Note: the PDK is modified. The flow below ran on IHP SG13G2 with a modified .lib file, in which the cells' delays, pin capacitances and power were randomly rescaled. The results are therefore not those of the original IHP SG13G2. The other PDK files (.lef, .gds, wire RC) are unchanged.

===== src/rtl/cpu_pkg.sv =====
// Shared fetch-stage definitions: pc_sel encodings, fetch FSM states, datapath widths.
// IF_ALIGN_CHECK_EN adds the HALT state used by the misaligned-target fault.
package cpu_pkg;

    localparam int INSTR_W = 32;
    localparam int ADDR_W  = 64;

    localparam logic [1:0] PCSEL_SEQ = 2'b00;
    localparam logic [1:0] PCSEL_REL = 2'b01;
    localparam logic [1:0] PCSEL_REG = 2'b10;

`ifdef IF_ALIGN_CHECK_EN
    typedef enum logic [1:0] {
        RESET_WAIT = 2'd0,
        FETCH      = 2'd1,
        EXEC       = 2'd2,
        HALT       = 2'd3
    } fetch_state_t;
`else
    typedef enum logic [1:0] {
        RESET_WAIT = 2'd0,
        FETCH      = 2'd1,
        EXEC       = 2'd2
    } fetch_state_t;
`endif

endpackage


===== src/rtl/if_next_pc.sv =====
// Next-PC selection: sequential, PC-relative word offset or register target.
// Arithmetic wraps modulo 2^64; misaligned flags a target with nonzero low bits.
module if_next_pc
    import cpu_pkg::*;
(
    input  logic [ADDR_W-1:0] pc,
    input  logic [1:0]        pc_sel,
    input  logic [ADDR_W-1:0] offset,
    input  logic [ADDR_W-1:0] reg_target,
    output logic [ADDR_W-1:0] next_pc,
    output logic              misaligned
);

    always_comb begin
        case (pc_sel)
            PCSEL_REL: next_pc = pc + (offset << 2);
            PCSEL_REG: next_pc = reg_target;
            default:   next_pc = pc + 64'd4;
        endcase
    end

    assign misaligned = |next_pc[1:0];

endmodule


===== src/rtl/instruction_fetch.sv =====
// Fetch stage: holds PC, handshakes with instruction memory, presents one instruction at a time.
// IF_ALIGN_CHECK_EN: misaligned next PC halts with fault; otherwise low PC bits are forced to 00.
//
// state      | meaning
// RESET_WAIT | first cycle after reset, no request yet
// FETCH      | mem_req high at pc, waiting for mem_ack
// EXEC       | instruction held for control unit until instr_done
// HALT       | misaligned target trapped, left only by reset (align-check build)
module instruction_fetch
    import cpu_pkg::*;
#(
    parameter logic [ADDR_W-1:0] RESET_PC = 64'h0
) (
    input  logic                clock,
    input  logic                reset,
    input  logic [1:0]          pc_sel,
    input  logic [ADDR_W-1:0]   offset,
    input  logic [ADDR_W-1:0]   reg_target,
    input  logic                instr_done,
    output logic                mem_req,
    output logic [ADDR_W-1:0]   mem_addr,
    input  logic                mem_ack,
    input  logic [INSTR_W-1:0]  mem_rdata,
    output logic [INSTR_W-1:0]  instruction,
    output logic                instr_valid,
    output logic [ADDR_W-1:0]   pc,
    output logic [ADDR_W-1:0]   pc_plus4,
    output logic                fault
);

    fetch_state_t       state, state_d;
    logic [ADDR_W-1:0]  pc_d;
    logic [INSTR_W-1:0] instr_d;
    logic               valid_d;
    logic [ADDR_W-1:0]  next_pc;
    logic               misaligned;

    if_next_pc u_next_pc (
        .pc         (pc),
        .pc_sel     (pc_sel),
        .offset     (offset),
        .reg_target (reg_target),
        .next_pc    (next_pc),
        .misaligned (misaligned)
    );

`ifdef IF_ALIGN_CHECK_EN
    logic fault_q, fault_d;

    always_ff @(posedge clock or negedge reset) begin
        if (!reset) fault_q <= 1'b0;
        else        fault_q <= fault_d;
    end

    assign fault = fault_q;
`else
    assign fault = 1'b0;
`endif

    always_ff @(posedge clock or negedge reset) begin
        if (!reset) begin
            state       <= RESET_WAIT;
            pc          <= RESET_PC;
            instruction <= '0;
            instr_valid <= 1'b0;
        end else begin
            state       <= state_d;
            pc          <= pc_d;
            instruction <= instr_d;
            instr_valid <= valid_d;
        end
    end

    always_comb begin
        state_d = state;
        pc_d    = pc;
        instr_d = instruction;
        valid_d = instr_valid;
        mem_req = 1'b0;
`ifdef IF_ALIGN_CHECK_EN
        fault_d = fault_q;
`endif
        case (state)
            RESET_WAIT: state_d = FETCH;
            FETCH: begin
                mem_req = 1'b1;
                if (mem_ack) begin
                    instr_d = mem_rdata;
                    valid_d = 1'b1;
                    state_d = EXEC;
                end
            end
            EXEC: begin
                if (instr_done) begin
                    valid_d = 1'b0;
`ifdef IF_ALIGN_CHECK_EN
                    if (misaligned) begin
                        fault_d = 1'b1;
                        state_d = HALT;
                    end else begin
                        pc_d    = next_pc;
                        state_d = FETCH;
                    end
`else
                    pc_d    = misaligned ? {next_pc[ADDR_W-1:2], 2'b00} : next_pc;
                    state_d = FETCH;
`endif
                end
            end
`ifdef IF_ALIGN_CHECK_EN
            HALT: state_d = HALT;
`endif
            default: state_d = RESET_WAIT;
        endcase
    end

    // mem_req decodes straight from state so an async reset drops it at once
    assign mem_addr = pc;
    assign pc_plus4 = pc + 64'd4;

endmodule


===== config.mk =====
export PLATFORM = ihp-sg13g2
export DESIGN_NAME = instruction_fetch
export DESIGN_NICKNAME = d
export VERILOG_FILES = /design/src/rtl/cpu_pkg.sv /design/src/rtl/if_next_pc.sv /design/src/rtl/instruction_fetch.sv
export SDC_FILE = /design/constraint.sdc
export NUM_CORES = 1
export LEC_CHECK = 0
export ABC_AREA = 1
export BUFFER_PORTS_ARGS = -buffer_cell sg13g2_buf_2
export CORE_MARGIN = 20
export CORE_UTILIZATION = 53
export CTS_BUF_LIST = sg13g2_buf_16
export DETAILED_ROUTE_END_ITERATION = 12
export LIB_FILES = /design/modified/sg13g2_stdcell_typ_1p20V_25C.lib
export PLACE_DENSITY_LB_ADDON = 0.08
export SLEW_MARGIN = 20
export SYNTH_ARGS = -nofsm -noshare
export SYNTH_HDL_FRONTEND = slang
export SYNTH_HIERARCHICAL = 1
export SYNTH_SLANG_ARGS = --single-unit

===== constraint.sdc =====
create_clock -name clock -period 4.2 [get_ports clock]
set_clock_uncertainty 0.15 [all_clocks]
set_input_delay 0.21 -clock clock [delete_from_list [all_inputs] [get_ports clock]]
set_output_delay 0.21 -clock clock [all_outputs]
set_load 0.05 [all_outputs]

===== ihp-sg13g2_excerpts/config.mk =====
# Some lines of ihp-sg13g2/config.mk
# A value set with ?= is a default, which the design's own settings replace.
export DONT_USE_CELLS += \
sg13g2_lgcp_1 \
sg13g2_sighold \
sg13g2_slgcp_1 \
sg13g2_dfrbp_2
export MIN_ROUTING_LAYER    ?= Metal2
export MAX_ROUTING_LAYER    ?= Metal5

===== ihp-sg13g2_excerpts/tech.lef =====
# Some lines of ihp-sg13g2/lef/sg13g2_tech.lef
LAYER Metal2
  TYPE ROUTING ;
  DIRECTION VERTICAL ;
  PITCH 0.48 ;
  WIDTH 0.20 ;
END Metal2
LAYER Metal3
  TYPE ROUTING ;
  DIRECTION HORIZONTAL ;
  PITCH 0.42 ;
  WIDTH 0.20 ;
END Metal3
LAYER Metal4
  TYPE ROUTING ;
  DIRECTION VERTICAL ;
  PITCH 0.48 ;
  WIDTH 0.20 ;
END Metal4
LAYER Metal5
  TYPE ROUTING ;
  DIRECTION HORIZONTAL ;
  PITCH 0.42 ;
  WIDTH 0.20 ;
END Metal5
# Some lines of ihp-sg13g2/lef/sg13g2_stdcell.lef
SITE CoreSite
  CLASS CORE ;
  SIZE 0.48 BY 3.78 ;
END CoreSite

===== ihp-sg13g2_excerpts/setRC.tcl =====
# Some lines of ihp-sg13g2/setRC.tcl
# Resistance in kohm and capacitance in pF, per um of wire. Final timing uses extracted values instead.
set_layer_rc -layer Metal2 -resistance 2.53519E-03 -capacitance 1.69121E-04
set_layer_rc -layer Metal3 -resistance 1.54329E-03 -capacitance 1.82832E-04
set_layer_rc -layer Metal4 -resistance 6.31424E-04 -capacitance 1.66454E-04
set_layer_rc -layer Metal5 -resistance 6.84051E-04 -capacitance 8.57431E-05
set_wire_rc -signal -resistance 2.07259E-03 -capacitance 1.73072E-04
set_wire_rc -clock -resistance 2.48603E-03 -capacitance 1.44812E-04

===== ihp-sg13g2_excerpts/modified/cells.lib =====
/* modified .lib (not the original values) */
/* Excerpt of the modified library that the flow read. It holds, for a selection of cell families,
   the type with the most instances after synthesis of run 1. Some cells of the worst setup path
   after synthesis of run 1 are included. Delay tables are given for some arcs of that path, cut to
   the rows and columns near its slews and loads. Further tables are examples, with their first few
   index points only. Other cells, attributes and tables are omitted. */
/* /design/modified/sg13g2_stdcell_typ_1p20V_25C.lib (modified) */
library (sg13g2_stdcell_typ_1p20V_25C) {
  delay_model : table_lookup;
  capacitive_load_unit (1,pf);
  leakage_power_unit : "1pW";
  time_unit : "1ns";
  voltage_unit : "1V";
  nom_voltage : 1.2;
  power_lut_template (POWER_7x7ds1) {
    variable_1 : input_transition_time;
    variable_2 : total_output_net_capacitance;
  }
  lu_table_template (TIMING_DELAY_7x7ds1) {
    variable_1 : input_net_transition;
    variable_2 : total_output_net_capacitance;
  }
  power_lut_template (passive_POWER_7x1ds1) {
    variable_1 : input_transition_time;
  }
  cell (sg13g2_a21oi_1) {
    area : 9.072;
    cell_leakage_power : 93.8711;
    pin (Y) {
      direction : "output";
      function : "!((A1*A2)+B1)";
      timing () {
        related_pin : "A1";
        timing_sense : negative_unate;
        timing_type : combinational;
        cell_rise (TIMING_DELAY_7x7ds1) {
          index_1 ("0.0186, 0.0966");
          index_2 ("0.001, 0.0234, 0.039");
          values ( \
            "0.0483175, 0.184064, 0.276798", \
            "0.0748272, 0.217497, 0.310668" \
          );
        }
      }
    }
    pin (A1) {
      direction : "input";
      capacitance : 0.00229058;
    }
    pin (A2) {
      direction : "input";
      capacitance : 0.00231761;
    }
    pin (B1) {
      direction : "input";
      capacitance : 0.0021875;
    }
  }
  cell (sg13g2_and2_1) {
    area : 9.072;
    cell_leakage_power : 94.9509;
    pin (X) {
      direction : "output";
      function : "(A*B)";
      timing () {
        related_pin : "A";
        timing_sense : positive_unate;
        timing_type : combinational;
        cell_rise (TIMING_DELAY_7x7ds1) {
          index_1 ("0.0186, 0.0966, 0.174");
          index_2 ("0.001, 0.0234");
          values ( \
            "0.078894, 0.160748", \
            "0.1172, 0.200212", \
            "0.142337, 0.226332" \
          );
        }
      }
    }
    pin (A) {
      direction : "input";
      capacitance : 0.00251713;
    }
    pin (B) {
      direction : "input";
      capacitance : 0.00251076;
    }
  }
  cell (sg13g2_buf_1) {
    area : 7.2576;
    cell_leakage_power : 132.38;
    pin (X) {
      direction : "output";
      function : "A";
    }
    pin (A) {
      direction : "input";
      capacitance : 0.00194652;
    }
  }
  cell (sg13g2_buf_8) {
    area : 23.5872;
    pin (X) {
      direction : "output";
      function : "A";
      timing () {
        related_pin : "A";
        timing_sense : positive_unate;
        timing_type : combinational;
        cell_rise (TIMING_DELAY_7x7ds1) {
          index_1 ("0.0966, 0.174, 0.3294");
          index_2 ("0.001, 0.1872");
          values ( \
            "0.124592, 0.223034", \
            "0.157307, 0.25836", \
            "0.204613, 0.311602" \
          );
        }
      }
    }
    pin (A) {
      direction : "input";
      capacitance : 0.00736657;
    }
  }
  cell (sg13g2_dfrbpq_1) {
    area : 48.9888;
    cell_leakage_power : 372.677;
    pin (Q) {
      direction : "output";
      function : "IQ";
      timing () {
        related_pin : "CLK";
        timing_sense : non_unate;
        timing_type : rising_edge;
        cell_rise (TIMING_DELAY_7x7ds1) {
          index_1 ("0.0186, 0.0966");
          index_2 ("0.0234, 0.039, 0.0648");
          values ( \
            "0.263652, 0.315198, 0.400723", \
            "0.309045, 0.360729, 0.445829" \
          );
        }
      }
    }
    pin (CLK) {
      direction : "input";
      capacitance : 0.00213265;
      internal_power () {
        rise_power (passive_POWER_7x1ds1) {
          index_1 ("0.0186, 0.0966, 0.174");
          values ( \
            "0.00872697, 0.0084218, 0.00844265" \
          );
        }
      }
    }
    pin (D) {
      direction : "input";
      capacitance : 0.00109311;
    }
    pin (RESET_B) {
      direction : "input";
      capacitance : 0.00391673;
    }
    ff (IQ,IQN) {
      clear : "RESET_B'";
      clocked_on : "CLK";
      next_state : "D";
    }
  }
  cell (sg13g2_inv_1) {
    area : 5.4432;
    cell_leakage_power : 59.853;
    pin (Y) {
      direction : "output";
      function : "!(A)";
    }
    pin (A) {
      direction : "input";
      capacitance : 0.00306817;
    }
  }
  cell (sg13g2_inv_4) {
    area : 10.8864;
    pin (Y) {
      direction : "output";
      function : "!(A)";
      timing () {
        related_pin : "A";
        timing_sense : negative_unate;
        timing_type : combinational;
        cell_rise (TIMING_DELAY_7x7ds1) {
          index_1 ("0.174, 0.3294, 0.6408");
          index_2 ("0.001, 0.0936, 0.156");
          values ( \
            "0.0467042, 0.197218, 0.259339", \
            "0.056524, 0.260997, 0.339241", \
            "0.0673527, 0.353212, 0.459018" \
          );
        }
      }
    }
    pin (A) {
      direction : "input";
      capacitance : 0.0120066;
    }
  }
  cell (sg13g2_mux2_1) {
    area : 18.144;
    cell_leakage_power : 241.412;
    pin (X) {
      direction : "output";
      function : "(!S*A0)+(S*A1)";
      timing () {
        related_pin : "A0";
        timing_sense : positive_unate;
        timing_type : combinational;
        cell_rise (TIMING_DELAY_7x7ds1) {
          index_1 ("0.0186, 0.0966");
          index_2 ("0.001, 0.0234, 0.039");
          values ( \
            "0.0715415, 0.135491, 0.175688", \
            "0.103701, 0.167952, 0.208236" \
          );
        }
      }
      internal_power () {
        related_pin : "S";
        rise_power (POWER_7x7ds1) {
          index_1 ("0.0186, 0.0966");
          index_2 ("0.001, 0.0234, 0.039");
          values ( \
            "0.00698911, 0.00728217, 0.00730335", \
            "0.00691878, 0.00719698, 0.00724195" \
          );
        }
      }
    }
    pin (A0) {
      direction : "input";
      capacitance : 0.00228005;
    }
    pin (A1) {
      direction : "input";
      capacitance : 0.00236538;
    }
    pin (S) {
      direction : "input";
      capacitance : 0.00414125;
    }
  }
  cell (sg13g2_nand2_1) {
    area : 7.2576;
    cell_leakage_power : 66.6214;
    pin (Y) {
      direction : "output";
      function : "!(A*B)";
      timing () {
        related_pin : "A";
        timing_sense : negative_unate;
        timing_type : combinational;
        cell_fall (TIMING_DELAY_7x7ds1) {
          index_1 ("0.0186, 0.0966, 0.174");
          index_2 ("0.001, 0.0234");
          values ( \
            "0.0304508, 0.125383", \
            "0.0534605, 0.167255", \
            "0.0664304, 0.20321" \
          );
        }
      }
      internal_power () {
        related_pin : "B";
        rise_power (POWER_7x7ds1) {
          index_1 ("0.0186, 0.0966, 0.174");
          index_2 ("0.001, 0.0234, 0.039");
          values ( \
            "0.00201406, 0.00216639, 0.00214091", \
            "0.00185655, 0.00202584, 0.0020312", \
            "0.00197667, 0.00196217, 0.00200048" \
          );
        }
      }
    }
    pin (A) {
      direction : "input";
      capacitance : 0.00282821;
    }
    pin (B) {
      direction : "input";
      capacitance : 0.00291856;
    }
  }
  cell (sg13g2_nor2_1) {
    area : 7.2576;
    cell_leakage_power : 104.484;
    pin (Y) {
      direction : "output";
      function : "!(A+B)";
      timing () {
        related_pin : "A";
        timing_sense : negative_unate;
        timing_type : combinational;
        cell_rise (TIMING_DELAY_7x7ds1) {
          index_1 ("0.0186, 0.0966, 0.174");
          index_2 ("0.001, 0.0234, 0.039");
          values ( \
            "0.0658582, 0.27148, 0.412433", \
            "0.103009, 0.320343, 0.46177", \
            "0.123195, 0.362978, 0.506209" \
          );
        }
      }
    }
    pin (A) {
      direction : "input";
      capacitance : 0.0031319;
    }
    pin (B) {
      direction : "input";
      capacitance : 0.00300663;
    }
  }
  cell (sg13g2_o21ai_1) {
    area : 9.072;
    cell_leakage_power : 87.3816;
    pin (Y) {
      direction : "output";
      function : "!((A1+A2)*B1)";
      timing () {
        related_pin : "A1";
        timing_sense : negative_unate;
        timing_type : combinational;
        cell_rise (TIMING_DELAY_7x7ds1) {
          index_1 ("0.0186, 0.0966");
          index_2 ("0.001, 0.0234");
          values ( \
            "0.0594889, 0.199028", \
            "0.08486, 0.227868" \
          );
        }
      }
    }
    pin (A1) {
      direction : "input";
      capacitance : 0.00289953;
    }
    pin (A2) {
      direction : "input";
      capacitance : 0.00287292;
    }
    pin (B1) {
      direction : "input";
      capacitance : 0.00276028;
    }
  }
  cell (sg13g2_tielo) {
    area : 7.2576;
    cell_leakage_power : 78.6733;
    pin (L_LO) {
      direction : "output";
      function : "0";
    }
  }
  cell (sg13g2_xnor2_1) {
    area : 14.5152;
    cell_leakage_power : 155.814;
    pin (Y) {
      direction : "output";
      function : "!(A^B)";
      timing () {
        related_pin : "B";
        timing_sense : non_unate;
        timing_type : combinational;
        cell_rise (TIMING_DELAY_7x7ds1) {
          index_1 ("0.0186, 0.0966");
          index_2 ("0.039, 0.0648");
          values ( \
            "0.378326, 0.5864", \
            "0.42915, 0.637389" \
          );
        }
      }
    }
    pin (A) {
      direction : "input";
      capacitance : 0.00612775;
    }
    pin (B) {
      direction : "input";
      capacitance : 0.00554626;
    }
  }
}

# results with the modified .lib
* Word-level counts from Yosys, hierarchy flattened
Index checks and enable logic that the tools add are counted.
** Word-level totals
- Bits in registers :: 99
- Bits in latches :: 0
- Bits in writable memories :: 0
- Memory bits (read-only) :: 0
- Input bits :: 166
- Word-level logic and storage cells :: 28
- Memories :: 0
** Cells by class
- Add/sub/neg operators :: 2
- Multipliers :: 0
- Div/mod/pow operators :: 0
- $lt $le $gt $ge :: 0
- Eq/ne operators :: 6
- Shift-type cells :: 0
- Muxes and demuxes :: 9
- Bitwise operators :: 0
- Reduce and logical (&&, ||, !) cells :: 7
** Operator list (number)
- one-hot mux 64 bit (2 select lines) :: 1
- adder 64 x 3 -> 64 bit, second input constant :: 1
- adder 64 bit :: 1
- two-way mux 2 bit :: 3
- one-hot mux 2 bit (3 select lines) :: 1
- AND reduction 2 bit :: 3
- == test 2 x 1 -> 1 bit, second input constant :: 2
- == test 2 bit, second input constant :: 2
- inequality test 2 bit, second input constant :: 2
- two-way mux 1 bit :: 3
- AND reduction 3 bit :: 1
- zero test 2 bit :: 1
- one-hot mux 1 bit (2 select lines) :: 1
- nonzero test 2 bit :: 1
- OR reduction 2 bit :: 1

* Longest topological paths before layout
Gate-level depths: netlist of run 1.
- Depth in word-level cells :: 4
- Gate-level depth with buffers :: 53
- Gate-level depth less buffers :: 52

* Cells and area by module
The synthesis of run 1 kept the hierarchy.
** Modules (own cells, without submodules)
- instruction_fetch :: times used 1, cells each 546, area each 9440.3 um^2
- if_next_pc :: times used 1, cells each 829, area each 7357.4 um^2

* Worst setup path after synthesis of run 1
No wires, ideal clock.
- Path kind :: register to output
- Start point :: register pc[2], in the netlist mem_addr[2]
- End point :: output port pc_plus4[54]
- Data arrival time :: 3035 ps
- Slack :: 805 ps
- Stages on the path, launching flop included :: 20
- Buffers on the path :: 1
- Cells stage by stage :: dfrbpq_1 buf_8 nand4_1 inv_2 nand4_1 inv_2 nand4_1 inv_2 nand4_1 inv_2 nand4_1 inv_2 nand4_1 inv_4 nand4_1 inv_2 nand2_1 inv_1 nand3_1 xnor2_1
** On the way
- Word-level cells in the longest chain between the ends :: 1
** RTL lines
- start, declared :: RTL line instruction_fetch.sv:26 : output logic [ADDR_W-1:0] pc,
- start signal, assigned :: RTL line instruction_fetch.sv:68 : pc <= pc_d;
- adder 64 x 3 -> 64 bit :: RTL line instruction_fetch.sv:119 : assign pc_plus4 = pc + 64'd4;
- end, declared :: RTL line instruction_fetch.sv:27 : output logic [ADDR_W-1:0] pc_plus4,
Every way passes these cells.

* Final worst setup path of run 1
- Start point :: register pc[4], in the netlist mem_addr[4]
- End point :: output port pc_plus4[58]
Same word-level chain as after synthesis.

* Use of the excerpt's cells after synthesis of run 1
** Instances and area
- nand2_1 :: number 216, total area 1567.6 um^2
- inv_1 :: number 210, total area 1143.1 um^2
- o21ai_1 :: number 118, total area 1070.5 um^2
- dfrbpq_1 :: number 99, total area 4849.9 um^2
- buf_1 :: number 99, total area 718.5 um^2
- mux2_1 :: number 83, total area 1506.0 um^2
- a21oi_1 :: number 78, total area 707.6 um^2
- nor2_1 :: number 63, total area 457.2 um^2
- xnor2_1 :: number 57, total area 827.4 um^2
- and2_1 :: number 12, total area 108.9 um^2
- buf_8 :: number 8, total area 188.7 um^2
- inv_4 :: number 2, total area 21.8 um^2
- tielo :: number 1, total area 7.3 um^2
- other types (20) :: number 329, total area 3623.3 um^2
- total :: number 1375, total area 16797.6 um^2

* Worst setup path after synthesis of run 1, arc by arc
No wires, ideal clock.
** Start of the path
- Path kind :: register to output
- Clock arrival at the launching flip-flop :: 0.0000 ns
** Arc by arc
- dfrbpq_1 :: arc CLK to Q, transitions rise to rise, input transition 0.0000 ns, fanout 4, load 0.0626 pF, arc delay 0.3826 ns
- buf_8 :: arc A to X, transitions rise to rise, input transition 0.3096 ns, fanout 5, load 0.0174 pF, arc delay 0.2080 ns
- nand4_1 :: arc A to Y, transitions rise to fall, input transition 0.0480 ns, fanout 2, load 0.0115 pF, arc delay 0.1536 ns
- inv_2 :: arc A to Y, transitions fall to rise, input transition 0.2016 ns, fanout 2, load 0.0051 pF, arc delay 0.0668 ns
- nand4_1 :: arc A to Y, transitions rise to fall, input transition 0.0575 ns, fanout 2, load 0.0115 pF, arc delay 0.1572 ns
- inv_2 :: arc A to Y, transitions fall to rise, input transition 0.2020 ns, fanout 3, load 0.0080 pF, arc delay 0.0765 ns
- nand4_1 :: arc A to Y, transitions rise to fall, input transition 0.0649 ns, fanout 2, load 0.0115 pF, arc delay 0.1601 ns
- inv_2 :: arc A to Y, transitions fall to rise, input transition 0.1655 ns, fanout 3, load 0.0088 pF, arc delay 0.0741 ns
- nand4_1 :: arc A to Y, transitions rise to fall, input transition 0.0612 ns, fanout 2, load 0.0115 pF, arc delay 0.1586 ns
- inv_2 :: arc A to Y, transitions fall to rise, input transition 0.1900 ns, fanout 4, load 0.0108 pF, arc delay 0.0845 ns
- nand4_1 :: arc A to Y, transitions rise to fall, input transition 0.0704 ns, fanout 2, load 0.0115 pF, arc delay 0.1622 ns
- inv_2 :: arc A to Y, transitions fall to rise, input transition 0.1659 ns, fanout 4, load 0.0102 pF, arc delay 0.0786 ns
- nand4_1 :: arc A to Y, transitions rise to fall, input transition 0.0647 ns, fanout 2, load 0.0173 pF, arc delay 0.2082 ns
- inv_4 :: arc A to Y, transitions fall to rise, input transition 0.2249 ns, fanout 6, load 0.0159 pF, arc delay 0.0770 ns
- nand4_1 :: arc A to Y, transitions rise to fall, input transition 0.0672 ns, fanout 2, load 0.0115 pF, arc delay 0.1610 ns
- inv_2 :: arc A to Y, transitions fall to rise, input transition 0.1657 ns, fanout 5, load 0.0137 pF, arc delay 0.0894 ns
- nand2_1 :: arc A to Y, transitions rise to fall, input transition 0.0732 ns, fanout 2, load 0.0085 pF, arc delay 0.0829 ns
- inv_1 :: arc A to Y, transitions fall to rise, input transition 0.0690 ns, fanout 2, load 0.0057 pF, arc delay 0.0612 ns
- nand3_1 :: arc A to Y, transitions rise to fall, input transition 0.0505 ns, fanout 1, load 0.0055 pF, arc delay 0.0836 ns
- xnor2_1 :: arc B to Y, transitions fall to rise, input transition 0.0822 ns, fanout 1, load 0.0500 pF, arc delay 0.5086 ns
** At the end point
- Data arrival time :: 3.0346 ns
- Required time :: 3.8400 ns
- Slack :: 0.8054 ns

# results with the modified .lib
==> key figures, run 1 <==
Place
  – Placer Congestion: ~0.63
  – Post-detail-place hpwl: approximately 39000 µm
  – Area after DPL: between 15000 and 20000 µm²
  – Port bufs: roughly 390
  – Place WS: roughly 300 ps

Worst setup path
  – Critical Path AT: roughly 3500 ps
  – Worst setup path class: flip-flop to output port
  – Crit end category: output port
  – Req. time, crit path: 3840 ps
  – Max FO, Critical Path: 8
  – Worst Setup SP: mem_addr[4]
  – Crit path launch type: flip-flop
  – Reg-to-Reg Start: mem_addr[6]

Pwr
  – Leak pwr: ~900 nW
  – PD cells: around 340 nW/µm²
  – Peak supply drop: around 13000 µV

Synthesis
  – Top_reg_cell synth: dfrbpq_1
  – Syn_area_per_cell: between 10 and 15 µm²
  – Post-synthesis cell type count: 33
  – Synth area leaders: dfrbpq_1, nand2_1, mux2_1, inv_1, o21ai_1
  – Most frequent cell after synthesis: nand2_1
  – Cells after Synth: about 1400
  – Sequential share of the synthesized area: 0.289
  – Post-Syn Area: about 17000 µm²
  – Synth cell count leaders: nand2_1, inv_1, o21ai_1
  – Syn_nets: ~1500
  – Yosys warns: 4
  – Yosys top cell area share: 0.289
  – Top cell type by total area after synthesis: dfrbpq_1
  – Yosys reg bits: 99

Clock network
  – CTS Buf Count: 17
  – Worst-path clk slew: roughly 30 ps
  – Clock sinks: just under 100
  – # H-tree levels: 4
  – Clk Latency, worst-skew pair: about 290 ps
  – Maximum clock path buffer count: 2
  – CTS tree: done
  – Clock Tree Root: buf_16

Final layout
  – FF+latch area: between 4000 and 5000 µm²
  – Multi-input gate area: 9700 µm²
  – Antenna fix cells: 0
  – Nets: a little under 2000
  – Final instance area: between 20000 and 25000 µm²
  – Layout area overhead: 27.4%
  – Fillers: 1586
  – Share of cells above drive strength 1: 0.276

STA
  – Max-fanout violation count: 1
  – Slew Limit Fails: 0
  – Endpoints failing hold: 0
  – Worst slew pin tran: 388 ps
  – Final setup violation count: 0
  – Max frequency: around 260 MHz
  – Final setup margin: roughly 330 ps
  – Final Cycle Share: 0.922
  – Minimum clock period: between 3000 and 4000 ps
  – Relative slew slack: 0.845

Floorplan
  – Die X: 218 µm
  – # IOs: between 300 and 400
  – DIE AREA: 47500 µm²
  – Core Area: between 30000 and 40000 µm²
  – Initial Util: 0.544
  – Tap Count: 0
  – Row count: 46
  – DIE HEIGHT: approximately 220 µm

Routing
  – Total number of vias: 10300
  – Detailed Route WL: about 50000 µm
  – DRT iter0 DRCs: around 500
  – DRC: 0
  – Routed length per instance: about 27 µm
  – Vias per std cell: roughly 5.7
  – Post-route ant nets: 0
  – Pre-antenna DRT Iters: 5

Run status
  – Failing checks: fanout limit
  – Status: finished, violations left

Global route
  – Initial antenna violation count: 0
  – Grt ovf: 0
  – Vias in the first global route: about 10000
  – All-layer global routing usage: 0.135
  – First-pass GRT wire length: between 70000 and 80000 µm
  – Largest net degree at the start of global routing: 17

Job
  – Max Cap Viol: 0

Worst hold path
  – Worst Hold Class: primary input to flip-flop
  – Hold Startpoint: instr_done
-- critical path, cell delays in order (launching register included) --
cell and delay (ps):
dfrbpq_1 310, nand4_1 280, inv_2 80, nand4_1 200, inv_2 90, nand4_1 190
inv_2 90, nand4_1 200, inv_2 140, nand4_1 200, inv_2 100, nand4_1 200
inv_4 100, nand4_1 170, inv_2 170, nand3_1 170, inv_2 90, nand3_1 120
inv_2 60, nand2b_2 50, nand2_2 30, buf_2 190
-- through the flow --
stage	instances	hold WS, ps	utilization	setup TNS [ps]	total power, mW
3_3_place_gp	1735	181	0.646	0	6.06
6_report	1806	32.2	0.693	0	7.29
2_1_floorplan	1375	141	-	0	4.83
4_1_cts	1799	2.22	0.691	0	7.24
3_5_place_dp	1735	187	0.646	0	6.11
5_1_grt	1806	9.39	0.693	-46.7	7.62
-- sequential cells by signal, summed over array words and instances (netlist names) --
register and flops:
mem_addr 64, instr_valid 1, instruction 32, state 2
-- final timing paths --
path / end / slack [ps] / cells past startpoint
hold / removal: state[1] / 30 / 3
min in group asynchronous: instruction[28] / 540 / 2
setup reg to reg: mem_addr[60] / 680 / 46
hold reg to reg: instr_valid / 190 / 2
max in group asynchronous: mem_addr[19] / 2010 / 6
setup / recovery: pc_plus4[58] / 330 / 21
-- logic make-up (layout without fill, tap and decap cells) --
group,after synthesis,after routing,synth area share
and+or+nand+nor,517,517,0.263
buffers and inverters,337,768,0.134
AOI/OAI and AO/OA,241,241,0.140
DFF,99,99,0.289
xor gates and xnor gates,97,97,0.0838
muxes,83,83,0.0897
other,1,1,0.000432
-- layout make-up --
type	count	area share
Clock buffer	17	0.0360
Clock inverter	13	0.00331
Inverter	222	0.0583
Multi-Input combinational cell	938	0.453
Sequential cell	99	0.227
Tie cell	1	0.000339
Timing Repair Buffer	516	0.222
-- per-layer routing --
metal | routed length (µm) | up-vias | track usage
Metal1 | - | 5276 | -
Metal4 | 1980 | 5 | 0.00157
Metal5 | 36 | - | 0
Metal2 | 25600 | 4737 | 0.339
Metal3 | 22000 | 303 | 0.213
-- power breakdown --
part	switching, mW	internal (mW)	total [mW]
Combinational	2.83	1.50	4.33
Clock	0.278	0.812	1.09
Sequential	0.378	1.49	1.87
Total	3.48	3.81	7.29
-- placed cells by master (no fill, tap or decap), drive strengths merged, types with 12 or more instances in the layout --
master / instances
dfrbpq: 99
xnor2: 57
buf: 499
xor2: 40
dlygate4sd3: 34
a21oi: 79
mux2: 83
and2: 12
nor2: 64
inv: 235
o21ai: 118
nand2: 289
nand3: 95
nand4: 28
a21o: 37
-- timing repair --
item | in CTS | in global routing
endpoints found under the setup margin | 0 | 12
resized for setup | 0 | 0
endpoints found under the hold margin | 37 | 0
setup buffers | 0 | 7
hold buffers | 34 | 0
Power figures use the tool's default switching activity.
==> inputs of run 2 (changes only) <==
- SYNTH_HIERARCHICAL: 1 -> default
# results with the modified .lib
==> run 2 against run 1 <==
Against the previous run: the flow finishes with violations (fanout limit, setup timing); clock power barely moved; combinational power grew 17%; hold slack lost 3.7 ps; wire length rose by 14%; clock-buffer cell count unchanged; non-clock buffer count is 111 higher; highest routed layer unchanged.
==> key figures, run 2 <==
Run status
  – Status: finished, violations left
  – Failing checks: fanout limit, setup timing

Worst setup path
  – Worst setup path class: flip-flop to output port
  – Flop2flop setup slack: 240 ps
  – Critical Path AT: between 3000 and 4000 ps
  – CP Capture Point: pc_plus4[46]
  – Worst Setup SP: mem_addr[4]
  – Most Frequent Cell on Critical Path: inv_2
  – Worst R2R Path Depth: 36
  – CP max stage cell: dfrbpq_2
  – Worst reg2reg endpoint: mem_addr[46]
  – Req. time, crit path: around 3800 ps
  – Biggest cell delay along the critical path: ~230 ps
  – Crit path launch type: flip-flop
  – Reg-to-Reg Start: mem_addr[4]
  – Max FO, Critical Path: 3
  – Crit end category: output port

Floorplan
  – Core Area: about 31000 µm²
  – Initial Util: 0.550
  – DIE AREA: 48400 µm²
  – Row count: between 40 and 50
  – Tap Count: 0
  – Die X: 220 µm
  – DIE HEIGHT: ~220 µm
  – # IOs: between 300 and 400

Place
  – Port bufs: about 380
  – Post-detail-place hpwl: ~42000 µm
  – Placer Congestion: 0.631
  – Placed Cells: 1774
  – Place WS: between 50 and 60 ps

STA
  – Final setup violation count: 2
  – Relative slew slack: 0.757
  – Final Cycle Share: 1.01
  – Final setup margin: -27.9 ps
  – Max-fanout violation count: 1
  – Slew Limit Fails: 0
  – Worst slew pin tran: approximately 610 ps
  – Max frequency: around 240 MHz
  – Endpoints failing hold: 0
  – Unrepaired setup endpoints after global routing: yes
  – Minimum clock period: around 4200 ps

Synthesis
  – Yosys top cell area share: 0.277
  – Sequential share of the synthesized area: 0.277
  – Post-synthesis cell type count: 28
  – Yosys reg bits: 97
  – Syn_area_per_cell: ~12 µm²
  – Top_reg_cell synth: dfrbpq_1
  – Cells after Synth: roughly 1500
  – Top cell type by total area after synthesis: dfrbpq_1
  – Synth cell count leaders: nand2_1, inv_1, a21oi_1
  – Yosys warns: 1
  – Most frequent cell after synthesis: nand2_1
  – Synth area leaders: dfrbpq_1, nand2_1, inv_1, a21oi_1, buf_1
  – Post-Syn Area: ~17000 µm²

Global route
  – First-pass GRT wire length: 81200 µm
  – All-layer global routing usage: 0.147
  – Largest net degree at the start of global routing: 17
  – Grt ovf: 0
  – Vias in the first global route: about 11000
  – Initial antenna violation count: 0

Routing
  – Pre-antenna DRT Iters: 7
  – Routed wl Metal3: around 25000 µm
  – Metal2 wire length: around 28000 µm
  – Routed length per instance: roughly 29 µm
  – DRT iter0 DRCs: between 800 and 900
  – Metal4 wire length: about 3800 µm
  – DRC: 0
  – Detailed Route WL: 56600 µm
  – Vias per std cell: approximately 6
  – Post-route ant nets: 0
  – Total number of vias: 11900

Worst hold path
  – Worst Hold Class: primary input to flip-flop
  – Hold Startpoint: reg_target[28]

Final layout
  – Layout area overhead: 30.8%
  – Antenna fix cells: 0
  – Non-filler cells, final: 1956
  – Commonest non-fill, non-tap cells in the layout: buf_2, nand2_1, inv_1, buf_1, a21oi_1
  – Most common cell after layout, fill and taps aside: buf_2
  – Fillers: roughly 1600
  – Share of cells above drive strength 1: 0.242
  – Nets: between 2000 and 2500
  – Number of flip-flops in the largest register: between 60 and 70

Pwr
  – Leak pwr: 838 nW
  – Cell internal pwr: 4.12 mW
  – Net switching power: around 3.9 mW
  – Share of total power in the clock network: 0.140
  – PD cells: between 300 and 400 nW/µm²
  – Share of power burned in registers: 0.224
  – Sw frac: 0.485
  – Peak supply drop: about 6100 µV
  – Comb power frac: 0.636

Clock network
  – Maximum clock path buffer count: 2
  – Clock sinks: 97
  – Clock Tree Root: buf_16
  – CTS Buf Count: 17
  – Worst-path clk slew: 40 ps
  – # H-tree levels: 4
  – Clk Latency, worst-skew pair: 290 ps
  – CTS tree: done

Job
  – Max Cap Viol: 0
run 2: cell types whose count changed in the layout (fill, tap and decap cells not counted), sizes merged, moves of 21 or more:
cell	change
nand2	-43
a21oi	+44
nand2b	+75
mux2	-51
a22oi	+66
nor2	+36
o21ai	-79
buf	+107
nand3	-21
xor2	-38
a21o	-25
a221oi	+46
run 2: worst min-delay path by stage:
stage / endpoint / slack (ps) / cells after the start
after global placement: instr_valid / 180 / 2
after floorplan: state[0] / 140 / 1
final: mem_addr[28] / 30 / 3
after detailed placement: instr_valid / 180 / 2
after global routing: mem_addr[53] / 10 / 3
after CTS: mem_addr[28] / 0.004 / 3
run 2: routing by layer:
| metal | global-route usage | share of wire |
|---|---|---|
| Metal5 | 0 | 0.0030 |
| Metal2 | 0.369 | 0.50 |
| Metal4 | 0.00732 | 0.068 |
| Metal3 | 0.229 | 0.43 |
run 2: area by class of cell:
| type | instances | area, µm² | area share |
|---|---|---|---|
| tie | 7 | 50.8 | 0.00226 |
| clock inverter | 15 | 81.6 | 0.00364 |
| inverter | 226 | 1300 | 0.0579 |
| clock buffer | 17 | 771 | 0.0343 |
| multi-input combinational | 967 | 9410 | 0.419 |
| timing repair buffer | 627 | 6070 | 0.270 |
| sequential | 97 | 4760 | 0.212 |
run 2: repair_timing:
| action | CTS | global route |
|---|---|---|
| gates resized for setup | 21 | 83 |
| setup endpoints to repair | 20 | 50 |
| endpoints found under the hold margin | 36 | 2 |
| pin swaps | 4 | 18 |
| setup buffers | 61 | 69 |
| hold buffers | 36 | 2 |
run 2: critical path, delay by kind of cell (launching register included):
family | cells | cell delay [ps]
DFF | 1 | 230
buffers and inverters | 17 | 1330
and+or+nand+nor | 18 | 2030
run 2: kinds of logic after synthesis:
kind of cell,synth area share
and+or+nand+nor,0.284
buffers and inverters,0.178
AOI/OAI and AO/OA,0.181
DFF,0.277
xor gates and xnor gates,0.0465
muxes,0.0338
other,0.000423
run 2: power groups by stage:
stage / Sequential [mW] / Combinational, mW / Clock, mW
global route: 1.83 / 5.38 / 1.16
finish: 1.79 / 5.08 / 1.12
global placement: 1.74 / 4.54 / 0
detailed placement: 1.75 / 4.57 / 0
CTS: 1.74 / 4.72 / 1.11
floorplan: 2.26 / 3.04 / 0
run 2: per-stage QoR:
stage	instance area, µm²	setup TNS, ps	total power [mW]	hold WS [ps]	util
finish	22400	-30.4	7.99	28.4	0.719
global route	22400	-6780	8.37	11.4	0.719
CTS	21600	-5.44	7.58	0.00383	0.692
detailed placement	19600	0	6.32	184	0.627
global placement	19600	0	6.28	179	0.627
floorplan	17200	0	5.30	141	-
